<file path="src/rtl/mac_params.sv">
// XGMII character constants, lane geometry and framer state encoding.
// Shared by the framer, its bus interface and any block that talks XGMII.
package mac_params;

  localparam int N_CHANNELS = 4;
  localparam int W_BYTE     = 8;
  localparam int W_WORD     = N_CHANNELS * W_BYTE;

  localparam logic [W_BYTE-1:0] XGMII_IDLE  = 8'h07;
  localparam logic [W_BYTE-1:0] XGMII_START = 8'hFB;
  localparam logic [W_BYTE-1:0] XGMII_TERM  = 8'hFD;
  localparam logic [W_BYTE-1:0] XGMII_ERR   = 8'hFE;
  localparam logic [W_BYTE-1:0] XGMII_PRE   = 8'h55;
  localparam logic [W_BYTE-1:0] XGMII_SFD   = 8'hD5;

  typedef enum logic [2:0] {
    S_IDLE,
    S_PREAMBLE,
    S_DATA,
    S_DRAIN,
    S_IFG
  } framer_state_t;

  function automatic logic [W_WORD-1:0] rep_byte(
    input logic [W_BYTE-1:0] b
  );
    return {N_CHANNELS{b}};
  endfunction

endpackage

</file>
<file path="src/rtl/mac_tx_framer.sv">
// Frames buffer lines onto 32-bit XGMII: start, preamble, data, terminate, IFG.
// Ports: i_clk/i_reset/i_clk_en, buffer read (o_ren,i_rctrl,i_rdata,i_empty), o_xgmii_*.
module mac_tx_framer
  import mac_params::*;
#(
  parameter int N_IFG_WORDS = 3
) (
  input  logic                  i_clk,
  input  logic                  i_reset,
  input  logic                  i_clk_en,
  output logic                  o_ren,
  input  logic [N_CHANNELS-1:0] i_rctrl,
  input  logic [W_WORD-1:0]     i_rdata,
  input  logic                  i_empty,
  output logic [N_CHANNELS-1:0] o_xgmii_ctrl,
  output logic [W_WORD-1:0]     o_xgmii_data
);

  localparam int CW = $clog2(N_IFG_WORDS + 1);
  localparam logic [CW-1:0] CNT_LAST = CW'(N_IFG_WORDS - 1);
  localparam logic [N_CHANNELS-1:0] ALL_V = '1;

  framer_state_t state_q, state_d;
  logic [CW-1:0] cnt_q, cnt_d;
  logic [N_CHANNELS-1:0] ctrl_d;
  logic [W_WORD-1:0] data_d;
  logic pop;

  // Terminate word for the head line. Only contiguous low-lane
  // patterns keep data; anything else becomes FD 07 07 07.
  logic [1:0] term_k;
  logic [N_CHANNELS-1:0] term_ctrl;
  logic [W_WORD-1:0] term_data;

  always_comb begin
    term_k = 2'd0;
    case (i_rctrl)
      4'b0001: term_k = 2'd1;
      4'b0011: term_k = 2'd2;
      4'b0111: term_k = 2'd3;
      default: term_k = 2'd0;
    endcase
    term_ctrl = '0;
    term_data = '0;
    for (int i = 0; i < N_CHANNELS; i++) begin
      if (i < int'(term_k)) begin
        term_data[i*W_BYTE +: W_BYTE] =
          i_rdata[i*W_BYTE +: W_BYTE];
      end else if (i == int'(term_k)) begin
        term_ctrl[i] = 1'b1;
        term_data[i*W_BYTE +: W_BYTE] = XGMII_TERM;
      end else begin
        term_ctrl[i] = 1'b1;
        term_data[i*W_BYTE +: W_BYTE] = XGMII_IDLE;
      end
    end
  end

  always_comb begin
    state_d = state_q;
    cnt_d   = cnt_q;
    ctrl_d  = '1;
    data_d  = rep_byte(XGMII_IDLE);
    pop     = 1'b0;
    unique case (state_q)
      S_IDLE: begin
        if (!i_empty) begin
          if (i_rctrl == '0) begin
            pop = 1'b1;
          end else begin
            ctrl_d  = 4'b0001;
            data_d  = {XGMII_PRE, XGMII_PRE,
                       XGMII_PRE, XGMII_START};
            state_d = S_PREAMBLE;
          end
        end
      end
      S_PREAMBLE: begin
        ctrl_d  = '0;
        data_d  = {XGMII_SFD, XGMII_PRE,
                   XGMII_PRE, XGMII_PRE};
        state_d = S_DATA;
      end
      S_DATA: begin
        if (i_empty) begin
          data_d  = rep_byte(XGMII_ERR);
          state_d = S_DRAIN;
        end else begin
          pop = 1'b1;
          if (i_rctrl == ALL_V) begin
            ctrl_d = '0;
            data_d = i_rdata;
          end else begin
            ctrl_d  = term_ctrl;
            data_d  = term_data;
            cnt_d   = '0;
            state_d = S_IFG;
          end
        end
      end
      S_DRAIN: begin
        // Throw away the rest of an underrun frame.
        if (!i_empty) begin
          pop = 1'b1;
          if (i_rctrl != ALL_V) begin
            cnt_d   = '0;
            state_d = S_IFG;
          end
        end
      end
      S_IFG: begin
        if (cnt_q == CNT_LAST) begin
          cnt_d   = '0;
          state_d = S_IDLE;
        end else begin
          cnt_d = cnt_q + 1'b1;
        end
      end
      default: begin
        state_d = S_IDLE;
        cnt_d   = '0;
      end
    endcase
  end

  assign o_ren = i_clk_en & ~i_reset & pop & ~i_empty;

  always_ff @(posedge i_clk) begin
    if (i_reset) begin
      state_q      <= S_IDLE;
      cnt_q        <= '0;
      o_xgmii_ctrl <= '1;
      o_xgmii_data <= rep_byte(XGMII_IDLE);
    end else if (i_clk_en) begin
      state_q      <= state_d;
      cnt_q        <= cnt_d;
      o_xgmii_ctrl <= ctrl_d;
      o_xgmii_data <= data_d;
    end
  end

endmodule

</file>
<file path="config.mk">
export PLATFORM = asap7
export DESIGN_NAME = mac_tx_framer
export DESIGN_NICKNAME = d
export VERILOG_FILES = /design/src/rtl/mac_params.sv /design/src/rtl/mac_tx_framer.sv
export SDC_FILE = /design/constraint.sdc
export NUM_CORES = 1
export LEC_CHECK = 0
export BUFFER_PORTS_ARGS = -buffer_cell BUFx3_ASAP7_75t_R
export CELL_PAD_IN_SITES_DETAIL_PLACEMENT = 0
export CELL_PAD_IN_SITES_GLOBAL_PLACEMENT = 1
export CORE_AREA = 1 1 9.7 9.9
export CORNER = TC
export CTS_BUF_LIST = BUFx8_ASAP7_75t_R
export CTS_CLUSTER_SIZE = 30
export DETAILED_ROUTE_END_ITERATION = 10
export DIE_AREA = 0 0 10.7 10.9
export PLACE_DENSITY = 0.95
export SKIP_CTS_REPAIR_TIMING = 1
export SLEW_MARGIN = 10
export SYNTH_ARGS = -nofsm -noshare
export SYNTH_HDL_FRONTEND = slang
export SYNTH_SLANG_ARGS = --single-unit
</file>
<file path="constraint.sdc">
# times in ps, capacitances in fF
create_clock -name i_clk -period 490 [get_ports i_clk]
set_clock_uncertainty 20 [all_clocks]
set_input_delay 98 -clock i_clk [delete_from_list [all_inputs] [get_ports i_clk]]
set_output_delay 98 -clock i_clk [all_outputs]
set_load 5 [all_outputs]
</file>
# Word-level counts from Yosys, hierarchy flattened
# Cells that the tools add are included.
word_totals:
  word_cells: 81
  in_bits: 40
  register_bits: 41
op_classes:
  n_addsub: 1
  reduce_logical: 7
  n_eq_ne: 21
  magnitude_cmp: 3
  n_mux: 39
  n_bitwise: 6
ops:
  columns: ["operator", "n"]
  rows:
  - ["$pmux W32 S3", 1]
  - ["$mux W32", 2]
  - ["$mux W31", 2]
  - ["$mux W8", 7]
  - ["$mux W3", 7]
  - ["$mux W4", 4]
  - ["$pmux W3 S5", 1]
  - ["$ne A2 B2 Y1 const B", 7]
  - ["$pmux W4 S3", 1]
  - ["$mux W2", 5]
  - ["$pmux W2 S4", 1]
  - ["$reduce_and A7 Y1", 1]
  - ["$eq A3 B2 Y1 const B", 2]
  - ["$mux W1", 6]
  - ["$pmux W2 S3", 1]
  - ["$reduce_and A6 Y1", 1]
  - ["$eq A2 B2 Y1 const A", 2]
  - ["$eq A4 B1 Y1 const B", 1]
  - ["$eq A4 B2 Y1 const B", 1]
  - ["$eq A4 B3 Y1 const B", 1]
  - ["$eq A4 B4 Y1 const B", 1]
  - ["$logic_not A4 Y1", 1]
  - ["$lt A1 B2 Y1 const A", 2]
  - ["$ne A4 B4 Y1 const B", 1]
  - ["other kinds (13)", 18]

# Depth between registers and ports, before layout
# Gate-level depths: netlist of run 1.
depth:
  word_depth: 8
  mapped_depth: 7

# Worst setup path before layout of run 1
# OpenSTA, ideal clock, no wires.
synth_timing:
  kind: "input -> output"
  from: "input i_rctrl[2]"
  to: "output o_ren"
  required_ps: 372.0
  path_slack_ps: 124.0
  arrival_ps: 248.0
  n_path_buf: 1
  stages: 5
  cell_sequence: "BUFx6f OR4x1 INVx1 AO22x1 AND4x1"
synth_between:
  elab_chain_len: 6
synth_rtl:
  columns: ["item", "line_no", "rtl"]
  rows:
  - ["start: declaration", "mac_tx_framer.sv:12", "input logic [N_CHANNELS-1:0] i_rctrl,"]
  - ["$logic_not A4 Y1", "mac_tx_framer.sv:68", "if (i_rctrl == '0) begin"]
  - ["$mux W1", "mac_tx_framer.sv:68", null]
  - ["$mux W1", "mac_tx_framer.sv:67", "if (!i_empty) begin"]
  - ["$pmux W1 S2", "mac_tx_framer.sv:65", "unique case (state_q)"]
  - ["$and A1 B1 Y1 (2 in a row)", "mac_tx_framer.sv:126", "assign o_ren = i_clk_en & ~i_reset & pop & ~i_empty;"]
  - ["end: declaration", "mac_tx_framer.sv:11", "output logic o_ren,"]
# No other way between the ends.

# Final worst setup path of run 1
# Ends and elaborated chain as after synthesis.

==> impl_results.md, run 1 <==
* Fill cells at about 440
* Tmin final at 386 ps
* Leading cell types by total area after synthesis: DFFHQNx1, AO21x1, INVx1, OA21x2, NAND2x1
* Maximum net fanout on the critical path at 8
* Via count at approximately 2,700
* Clk sinks at between 40 and 50
* Number of search-and-repair iterations in the first detailed-routing pass at 3
* Kind of end point of the critical path: output pin
* Critical Setup Path Class: in2out
* Post-Synthesis Cell Area at approximately 33 sq um
* Die boundary width at between 10 and 15 um
* Commonest non-fill, non-tap cells in the layout: BUFx3, INVx1, DFFHQNx1
* Hold crit path type: reg2reg
* Core region area at 74.6 sq um
* CTS Root Cell: BUFx8
* Clock latency on the worst-skew pair at 48 ps
* Leading area contributor after synthesis: DFFHQNx1
* Global-route wire length before repair at roughly 1200 um
* Antenna cell count at 0
* Power density relative to cell area at about 6500 nW/um^2
* Nets at around 380
* Count of state elements after synthesis at between 40 and 50
* Count of unique library cells instantiated by Yosys at 27
* Number of standard cells after synthesis at between 200 and 300
* Gp weighted congestion at 0.528
* DRC violation total after the first TritonRoute iteration at between 100 and 150
* Residual antenna-violating net count after detailed routing at 0
* Final setup violation count at 0
* Share of the clock period used by the worst path at 78.8%
* All-layer global routing usage at 7.59%
* Detailed-route wire length per cell at about 1.8 um
* Layout overhead on the synthesized area at 26.2%
* Yosys top cell area share at between 30% and 40%
* Share of final-layout standard cells stronger than drive strength 1 at approximately two fifths
* Mapped Nets at approximately 310
* Mean area per synthesized cell at roughly 0.12 sq um
* Via count of the first global-routing pass at 2,565
* Worst vdd rail ir drop at about 2 mV
* Largest net degree at the start of global routing at 30
* FP Rows at 32
* Die boundary height at about 11 um
* Result of the run: complete, no violations
* Signal arrival time at the worst endpoint at 268 ps
* Final Hold Fails at 0
* Kind of start point of the critical path: primary input
* Syn. warnings at 1
* Detailed Route WL at slightly above 700 um
* Remaining DRCs at 0
* Clock-pin transition on the worst setup and hold timing paths at between 15 and 20 ps
* Overall power after layout at about 0.27 mW
* FFs w/ async S/R, synth at 0%
* Sequential cell area fraction in the yosys report at about 37%
* Ys flop type: DFFHQNx1
* Count of boundary I/O pins at between 70 and 80
* Total grt overflow at 0
* Dpl hpwl at 559 um
* Number of max-cap violations at 0
* Die Footprint at between 100 and 150 sq um
* Clock tree from TritonCTS: done
* Number of slew-limit violations in the final report at 0
* Most common library cell in the layout ignoring fill and taps: BUFx3
* Slew at the pin with the worst max-slew slack at ~140 ps
* Number of buffers inserted during clock tree synthesis at 5
* Worst rel slew slack at a little under three fifths
* Cell leakage power at roughly 37 nW
* CTS max path bufs at 2
* Count of H-tree levels built during CTS at 2
* Sum Neg Setup Slack at 0 ps
* Port Buffers at 76
* Required time at the endpoint of the critical path at between 300 and 400 ps
* Setup repair after global routing missed its margin: no
* Drt via density at roughly 6.6
* Achievable clock frequency at approximately 2.6 GHz
* Effective utilization at floorplan at 43.6%
cells by family (layout without fill, tap and decap cells):
family	after synthesis	after routing	synth area share, %
simple gates	80	80	22.2
compound gates	86	86	30.4
flops	41	41	36.8
buf+inv	66	136	10.6
power breakdown:
group / switching (mW) / internal, mW
sequential: 0.00511 / 0.110
clock: 0.0360 / 0.0373
combinational: 0.0433 / 0.0365
Yosys cell counts (2+ instances only):
library cell,count
AOI221x1,5
AOI21x1,3
AO22x1,6
OA21x2,16
NOR2x1,11
AO21x1,31
OA211x2,11
AO221x1,6
OR4x1,11
OAI21x1,3
AND4x1,3
NAND2x1,16
BUFx2,13
DFFHQNx1,41
OR2x2,4
OR3x1,13
INVx1,50
BUFx3,2
AND2x2,15
AND3x1,6
area by class of cell:
| class | count | area (sq um) | share of cell area (%) |
|---|---|---|---|
| Tap cell | 64 | 1.87 | 4.55 |
| Inverter | 50 | 2.19 | 5.33 |
| Clock inverter | 3 | 0.219 | 0.533 |
| Multi-Input combinational cell | 166 | 17.1 | 41.7 |
| Clock buffer | 5 | 0.875 | 2.13 |
| Sequential cell | 41 | 12.0 | 29.1 |
| Timing Repair Buffer | 78 | 6.82 | 16.6 |
per-stage QoR:
| stage | util [%] | instances | setup WS [ps] | hold slack [ps] | instance area, sq um |
|---|---|---|---|---|---|
| 2_1_floorplan | - | 273 | 124 | 37.5 | 32.5 |
| 3_3_place_gp | 53.5 | 399 | 106 | 39.8 | 39.9 |
| 3_5_place_dp | 53.5 | 399 | 106 | 40.4 | 39.9 |
| 4_1_cts | 55.0 | 407 | 105 | 40.5 | 41.0 |
| 5_1_grt | 55.0 | 407 | 98.4 | 42.8 | 41.0 |
| 6_report | 55.0 | 407 | 104 | 40.3 | 41.0 |
final timing paths:
path                          from                to  slack (ps)  depth (start not counted)
hold / removal    o_xgmii_data[29]  o_xgmii_data[29]          40                          1
hold reg to reg   o_xgmii_data[29]  o_xgmii_data[29]          40                          1
setup reg to reg        state_q[1]  o_xgmii_data[25]         157                          5
setup / recovery        i_rctrl[2]             o_ren         104                          6
state kept, by name, indices dropped and copies added (netlist names):
| signal | flops |
|---|---|
| cnt_q | 2 |
| o_xgmii_data | 32 |
| state_q | 3 |
| o_xgmii_ctrl | 4 |
per-layer routing:
| layer | share of wire, % | track usage, % | wire [um] | vias to the layer above |
|---|---|---|---|---|
| M1 | - | - | - | 1069 |
| M2 | 38 | 17.1 | 271 | 1383 |
| M3 | 45 | 14.1 | 326 | 205 |
| M4 | 12 | 3.15 | 87 | 45 |
| M5 | 4.9 | 2.94 | 35 | 0 |
| M6 | 0 | 0 | 0 | 0 |
| M7 | 0 | 0 | 0 | - |
critical path, stage by stage:
cell and delay (ps):
BUFx3 22, OR4x1 53, INVx1 13, AO22x1 23, AND4x1 33, BUFx3 25
(Power assumes the default switching activity.)
==> run 2, diff against run 1 <==
--- a/config.mk
+++ b/config.mk
@@ -8,13 +8,13 @@
 export BUFFER_PORTS_ARGS = -buffer_cell BUFx3_ASAP7_75t_R
 export CELL_PAD_IN_SITES_DETAIL_PLACEMENT = 0
 export CELL_PAD_IN_SITES_GLOBAL_PLACEMENT = 1
-export CORE_AREA = 1 1 9.7 9.9
+export CORE_AREA = 1 1 10.1 10.3
 export CORNER = TC
 export CTS_BUF_LIST = BUFx8_ASAP7_75t_R
 export CTS_CLUSTER_SIZE = 30
 export DETAILED_ROUTE_END_ITERATION = 10
-export DIE_AREA = 0 0 10.7 10.9
-export PLACE_DENSITY = 0.95
+export DIE_AREA = 0 0 11.1 11.3
+export PLACE_DENSITY = 0.93
 export SKIP_CTS_REPAIR_TIMING = 1
 export SLEW_MARGIN = 10
 export SYNTH_ARGS = -nofsm -noshare
==> constraint.sdc (replaced) <==
# times in ps, capacitances in fF
create_clock -name i_clk -period 390 [get_ports i_clk]
set_clock_uncertainty 20 [all_clocks]
set_input_delay 78 -clock i_clk [delete_from_list [all_inputs] [get_ports i_clk]]
set_output_delay 78 -clock i_clk [all_outputs]
set_load 5 [all_outputs]
==> impl_results.md, run 2 (synthesized netlist as in run 1, its figures left out) <==
* Core region area at around 83 sq um
* DP Area at about 40 sq um
* Number of search-and-repair iterations in the first detailed-routing pass at 4
* Post-route worst setup slack at 33.1 ps
* Gp weighted congestion at around 0.53
* Final setup violation count at 0
* Hold WS at roughly 35 ps
* Most common library cell in the layout ignoring fill and taps: BUFx3
* Commonest non-fill, non-tap cells in the layout: BUFx3, INVx1, DFFHQNx1
* Slowest CP cell: DFFHQNx1
* Critical Setup Path Class: reg2out
* Required time at the endpoint of the critical path at 292 ps
* Result of the run: complete, no violations
* Detailed Route WL at 741 um
* Critical Path, Cell by Cell: AND3x1, AO22x1, AND4x1, BUFx3
* Clock-pin transition on the worst setup and hold timing paths at about 19 ps
* M3 layer wire length in the routed design at about 350 um
* Number of buffers inserted during clock tree synthesis at 5
* Share of final-layout standard cells stronger than drive strength 1 at a little under 40%
* Global-route wire length before repair at 1200 um
* Clk sinks at 41
* Drt via density at between 6 and 7
* Sum Neg Setup Slack at 0 ps
* Final Cell Area at ~41 sq um
* Die boundary width at ~11 um
* FP Rows at 34
* Total grt overflow at 0
* Wire length the detailed router placed on M2 at a little under 300 um
* Start point of the critical path: state_q[1]
* Hold crit path type: in2reg
* Count of H-tree levels built during CTS at 2
* Number of flip-flops in the largest register at 32
* Port Buffers at 76
* Remaining DRCs at 0
* Top Metal Used: M5
* Nets at between 300 and 400
* Crit-path max cell delay at 85 ps
* CTS Root Cell: BUFx8
* Final Hold Fails at 0
* Kind of start point of the critical path: flip-flop
* Via count at approximately 2,700
* Via count of the first global-routing pass at roughly 2,600
* Kind of end point of the critical path: output pin
* Signal arrival time at the worst endpoint at 259 ps
* Clock tree from TritonCTS: done
* Setup repair after global routing missed its margin: no
* Detailed-route wire length per cell at 1.79 um
* Dpl hpwl at ~580 um
* Die boundary height at around 11 um
* Start point of the worst min-delay path: i_rdata[31]
* Effective utilization at floorplan at about two fifths
* Number of max-cap violations at 0
* Antenna cell count at 0
* Count of boundary I/O pins at 77
* Die Footprint at about 130 sq um
* Sum of M4 wire segment lengths after detailed routing at 67 um
* Achievable clock frequency at between 2 and 3 GHz
* Register containing the most flip-flops in the final layout: o_xgmii_data
* Family with the most delay on the worst path: flip-flops
* Power density relative to cell area at just over 8000 nW/um^2
* Top Registers: o_xgmii_data: 32 flops, o_xgmii_ctrl: 4 flops, state_q: 3 flops
* Slew at the pin with the worst max-slew slack at roughly 80 ps
* Worst vdd rail ir drop at about 2.4 mV
* Maximum net fanout on the critical path at 9
* Layout overhead on the synthesized area at 27.2%
* Worst rel slew slack at between 70% and 80%
* Clock latency on the worst-skew pair at between 40 and 50 ps
* Residual antenna-violating net count after detailed routing at 0
* Number of slew-limit violations in the final report at 0
* CTS max path bufs at 2
* Share of the clock period used by the worst path at 91.5%
* All-layer global routing usage at around 7.5%
* Pre-CTS WS at between 40 and 50 ps
* Cell leakage power at 36.9 nW
* Worst path bufs/invs at 1
* DRC violation total after the first TritonRoute iteration at 72
* Tmin final at roughly 360 ps
* Largest net degree at the start of global routing at 25
* Overall power after layout at between 0.3 and 0.4 mW
* Launch point of the worst reg-to-reg path: state_q[1]
==> run 2: cell count changes in the layout (fill, tap and decap cells not counted), sizes merged <==
| cell | previous run | this run |
|---|---|---|
| BUF | 83 | 85 |
==> run 2: worst paths after layout <==
check | endpoint | slack (ps) | cells past startpoint
worst min register to register | o_xgmii_data[30] | 40 | 1
worst max register to register | state_q[0] | 84 | 6
worst min-delay path | o_xgmii_data[31] | 35 | 3
worst max-delay path | o_ren | 33 | 4
==> run 2: worst register-to-register path, stage by stage, from the launching register on <==
cell      delay (ps)
DFFHQNx1          85
INVx1             32
AND3x1            39
BUFx3             39
AND2x2            26
OR3x1             28
OA211x2           35
==> run 2: metal layers <==
layer / GRT usage (%) / vias up
M1: - / 1073
M2: 16.6 / 1395
M3: 14.7 / 161
M4: 2.32 / 45
M5: 2.97 / 0
M6: 0 / 0
M7: 0 / -
==> run 2: area by class of cell <==
class | instances | area (sq um)
Fill cell | 452 | 41.9
Multi-Input combinational cell | 166 | 17.1
Sequential cell | 41 | 12.0
Timing Repair Buffer | 80 | 7.00
Inverter | 50 | 2.19
Tap cell | 68 | 1.98
Clock buffer | 5 | 0.875
Clock inverter | 3 | 0.262
==> run 2: through the flow <==
step,instances,utilization (%)
detailed placement,405,48.3
global route,413,49.7
finish,413,49.7
floorplan,273,-
global placement,405,48.3
CTS,413,49.7
==> run 2: where the power goes <==
group          total [mW]  switching (mW)  internal, mW
registers           0.144         0.00643         0.138
logic               0.101          0.0545        0.0465
clock network      0.0954          0.0478        0.0476
==> run 3, diff against run 2 <==
--- a/config.mk
+++ b/config.mk
@@ -5,16 +5,16 @@
 export SDC_FILE = /design/constraint.sdc
 export NUM_CORES = 1
 export LEC_CHECK = 0
-export BUFFER_PORTS_ARGS = -buffer_cell BUFx3_ASAP7_75t_R
+export BUFFER_PORTS_ARGS = -buffer_cell BUFx2_ASAP7_75t_R
 export CELL_PAD_IN_SITES_DETAIL_PLACEMENT = 0
 export CELL_PAD_IN_SITES_GLOBAL_PLACEMENT = 1
-export CORE_AREA = 1 1 10.1 10.3
+export CORE_AREA = 1 1 9.7 9.9
 export CORNER = TC
 export CTS_BUF_LIST = BUFx8_ASAP7_75t_R
 export CTS_CLUSTER_SIZE = 30
 export DETAILED_ROUTE_END_ITERATION = 10
-export DIE_AREA = 0 0 11.1 11.3
-export PLACE_DENSITY = 0.93
+export DIE_AREA = 0 0 10.7 10.9
+export PLACE_DENSITY = 0.95
 export SKIP_CTS_REPAIR_TIMING = 1
 export SLEW_MARGIN = 10
 export SYNTH_ARGS = -nofsm -noshare
==> constraint.sdc (replaced) <==
# times in ps, capacitances in fF
create_clock -name i_clk -period 454 [get_ports i_clk]
set_clock_uncertainty 20 [all_clocks]
set_input_delay 90.8 -clock i_clk [delete_from_list [all_inputs] [get_ports i_clk]]
set_output_delay 90.8 -clock i_clk [all_outputs]
set_load 5 [all_outputs]
==> impl_results.md, run 3 (synthesized netlist as in run 1, its figures left out) <==
* Detailed Route WL at a little over 700 um
* Via count of the first global-routing pass at 2,495
* Clock latency on the worst-skew pair at roughly 48 ps
* Fraction of power consumed by the clock network at around 28%
* Effective utilization at floorplan at 43.6%
* CTS max path bufs at 2
* Overall power after layout at about 0.28 mW
* Worst rel slew slack at around 56%
* Number of search-and-repair iterations in the first detailed-routing pass at 4
* Int Power at 0.194 mW
* Register containing the most flip-flops in the final layout: o_xgmii_data
* Maximum net fanout on the critical path at 8
* Worst vdd rail ir drop at approximately 1.8 mV
* Kind of start point of the critical path: primary input
* Filler-free cell count of the finished design at 408
* Remaining DRCs at 0
* Placed cells at 400
* M3 layer usage reported by global route at between 10 and 15%
* Die boundary height at about 11 um
* Crit-path max cell delay at 53 ps
* Total grt overflow at 0
* Largest net degree at the start of global routing at 24
* Residual antenna-violating net count after detailed routing at 0
* Required time at the endpoint of the critical path at between 300 and 400 ps
* Power density relative to cell area at 7110 nW/um^2
* Number of buffers inserted during clock tree synthesis at 5
* Cell leakage power at 33.4 nW
* Gp weighted congestion at ~0.53
* Clk sinks at 41
* Count of boundary I/O pins at 77
* Finished Core Util at a little over half
* Clock tree from TritonCTS: done
* FP Rows at 32
* Critical Setup Path Class: in2out
* Most common library cell in the layout ignoring fill and taps: BUFx2
* Pre-CTS WS at 75.4 ps
* Slew at the pin with the worst max-slew slack at 140 ps
* Signal arrival time at the worst endpoint at 268 ps
* Drt via density at 6.66
* Family with the most delay on the worst path: simple AND/OR/NAND/NOR gates
* Via count at about 2,700
* Final Hold Fails at 0
* Number of flip-flops in the largest register at 32
* DRC violation total after the first TritonRoute iteration at 71
* Combinational share of power at between 20% and 30%
* Most Frequent Cell on Critical Path: BUFx2
* CTS Root Cell: BUFx8
* Antenna cell count at 0
* M2 layer usage reported by global route at between 15 and 20%
* Top Registers: o_xgmii_data: 32 flops, o_xgmii_ctrl: 4 flops, state_q: 3 flops
* Final setup violation count at 0
* Setup repair after global routing missed its margin: no
* Global-route wire length before repair at around 1100 um
* Number of slew-limit violations in the final report at 0
* Detailed-route wire length per cell at between 1.5 and 2 um
* Dpl hpwl at approximately 550 um
* Layout overhead on the synthesized area at 23.0%
* Tmin final at 379 ps
* Share of final-layout standard cells stronger than drive strength 1 at 39.2%
* Result of the run: complete, no violations
* Clock-pin transition on the worst setup and hold timing paths at around 17 ps
* Highest-utilization routing layer at the global route stage: M2
* Hold crit path type: reg2reg
* Number of max-cap violations at 0
* M4 demand-to-capacity share in global routing at between 2 and 3%
* Sum Neg Setup Slack at 0 ps
* Nets at approximately 380
* Worst path bufs/invs at 3
* Slowest CP cell: OR4x1
* Count of H-tree levels built during CTS at 2
* Critical Path, Cell by Cell: BUFx2, OR4x1, INVx1, AO22x1, AND4x1, BUFx2
* Die Footprint at between 100 and 150 sq um
* Die boundary width at between 10 and 15 um
* All-layer global routing usage at approximately 7.4%
* Achievable clock frequency at around 2.6 GHz
* Proportion of total power due to net switching at between 30% and 40%
* Core region area at ~75 sq um
* Kind of end point of the critical path: output pin
* Portion of total power attributed to sequential cells at approximately 44%
* Share of the clock period used by the worst path at a little over four fifths
* Commonest non-fill, non-tap cells in the layout: BUFx2, INVx1, DFFHQNx1
* Sw Pwr at between 0.09 and 0.1 mW
* Post-route worst setup slack at 75.2 ps
* Port Buffers at 76
[run 3: per-stage QoR]
step / cell area (sq um) / hold slack [ps]
after global placement: 38.9 / 40.6
after global routing: 40.0 / 42.9
final: 40.0 / 40.8
after CTS: 40.0 / 41.4
after floorplan: 32.5 / 37.5
after detailed placement: 38.9 / 40.0
[run 3: layer usage]
metal,routed length [um],share of wire [%],vias up
M7,0,0,-
M6,0,0,0
M5,37,5.2,0
M4,82,11,46
M3,329,46,196
M2,268,37,1405
M1,-,-,1071
[run 3: power by group through the flow]
stage	Clock, mW	Sequential (mW)	Combinational [mW]
after global placement	0	0.128	0.0808
after floorplan	0	0.125	0.0647
after detailed placement	0	0.128	0.0812
final	0.0792	0.124	0.0812
after CTS	0.0798	0.124	0.0815
after global routing	0.0823	0.125	0.0847
[run 3: worst paths after layout]
check | startpoint | endpoint | slack (ps) | cells past startpoint
setup / recovery | i_rctrl[2] | o_ren | 75 | 6
hold reg to reg | o_xgmii_data[31] | o_xgmii_data[31] | 41 | 1
setup reg to reg | state_q[1] | o_xgmii_data[22] | 118 | 5
hold / removal | o_xgmii_data[31] | o_xgmii_data[31] | 41 | 1
[run 3: cell type report]
type	count	area [sq um]
Fill cell	427	34.6
Clock buffer	5	0.875
Timing Repair Buffer	79	5.80
Clock inverter	3	0.219
Multi-Input combinational cell	166	17.1
Sequential cell	41	12.0
Tap cell	64	1.87
Inverter	50	2.19
[run 3: worst reg2reg max path, stage by stage, from the launching register on]
cell and delay (ps):
DFFHQNx1 82, INVx1 35, AND3x1 88, AND2x2 53, AO22x1 27, OA21x2 22
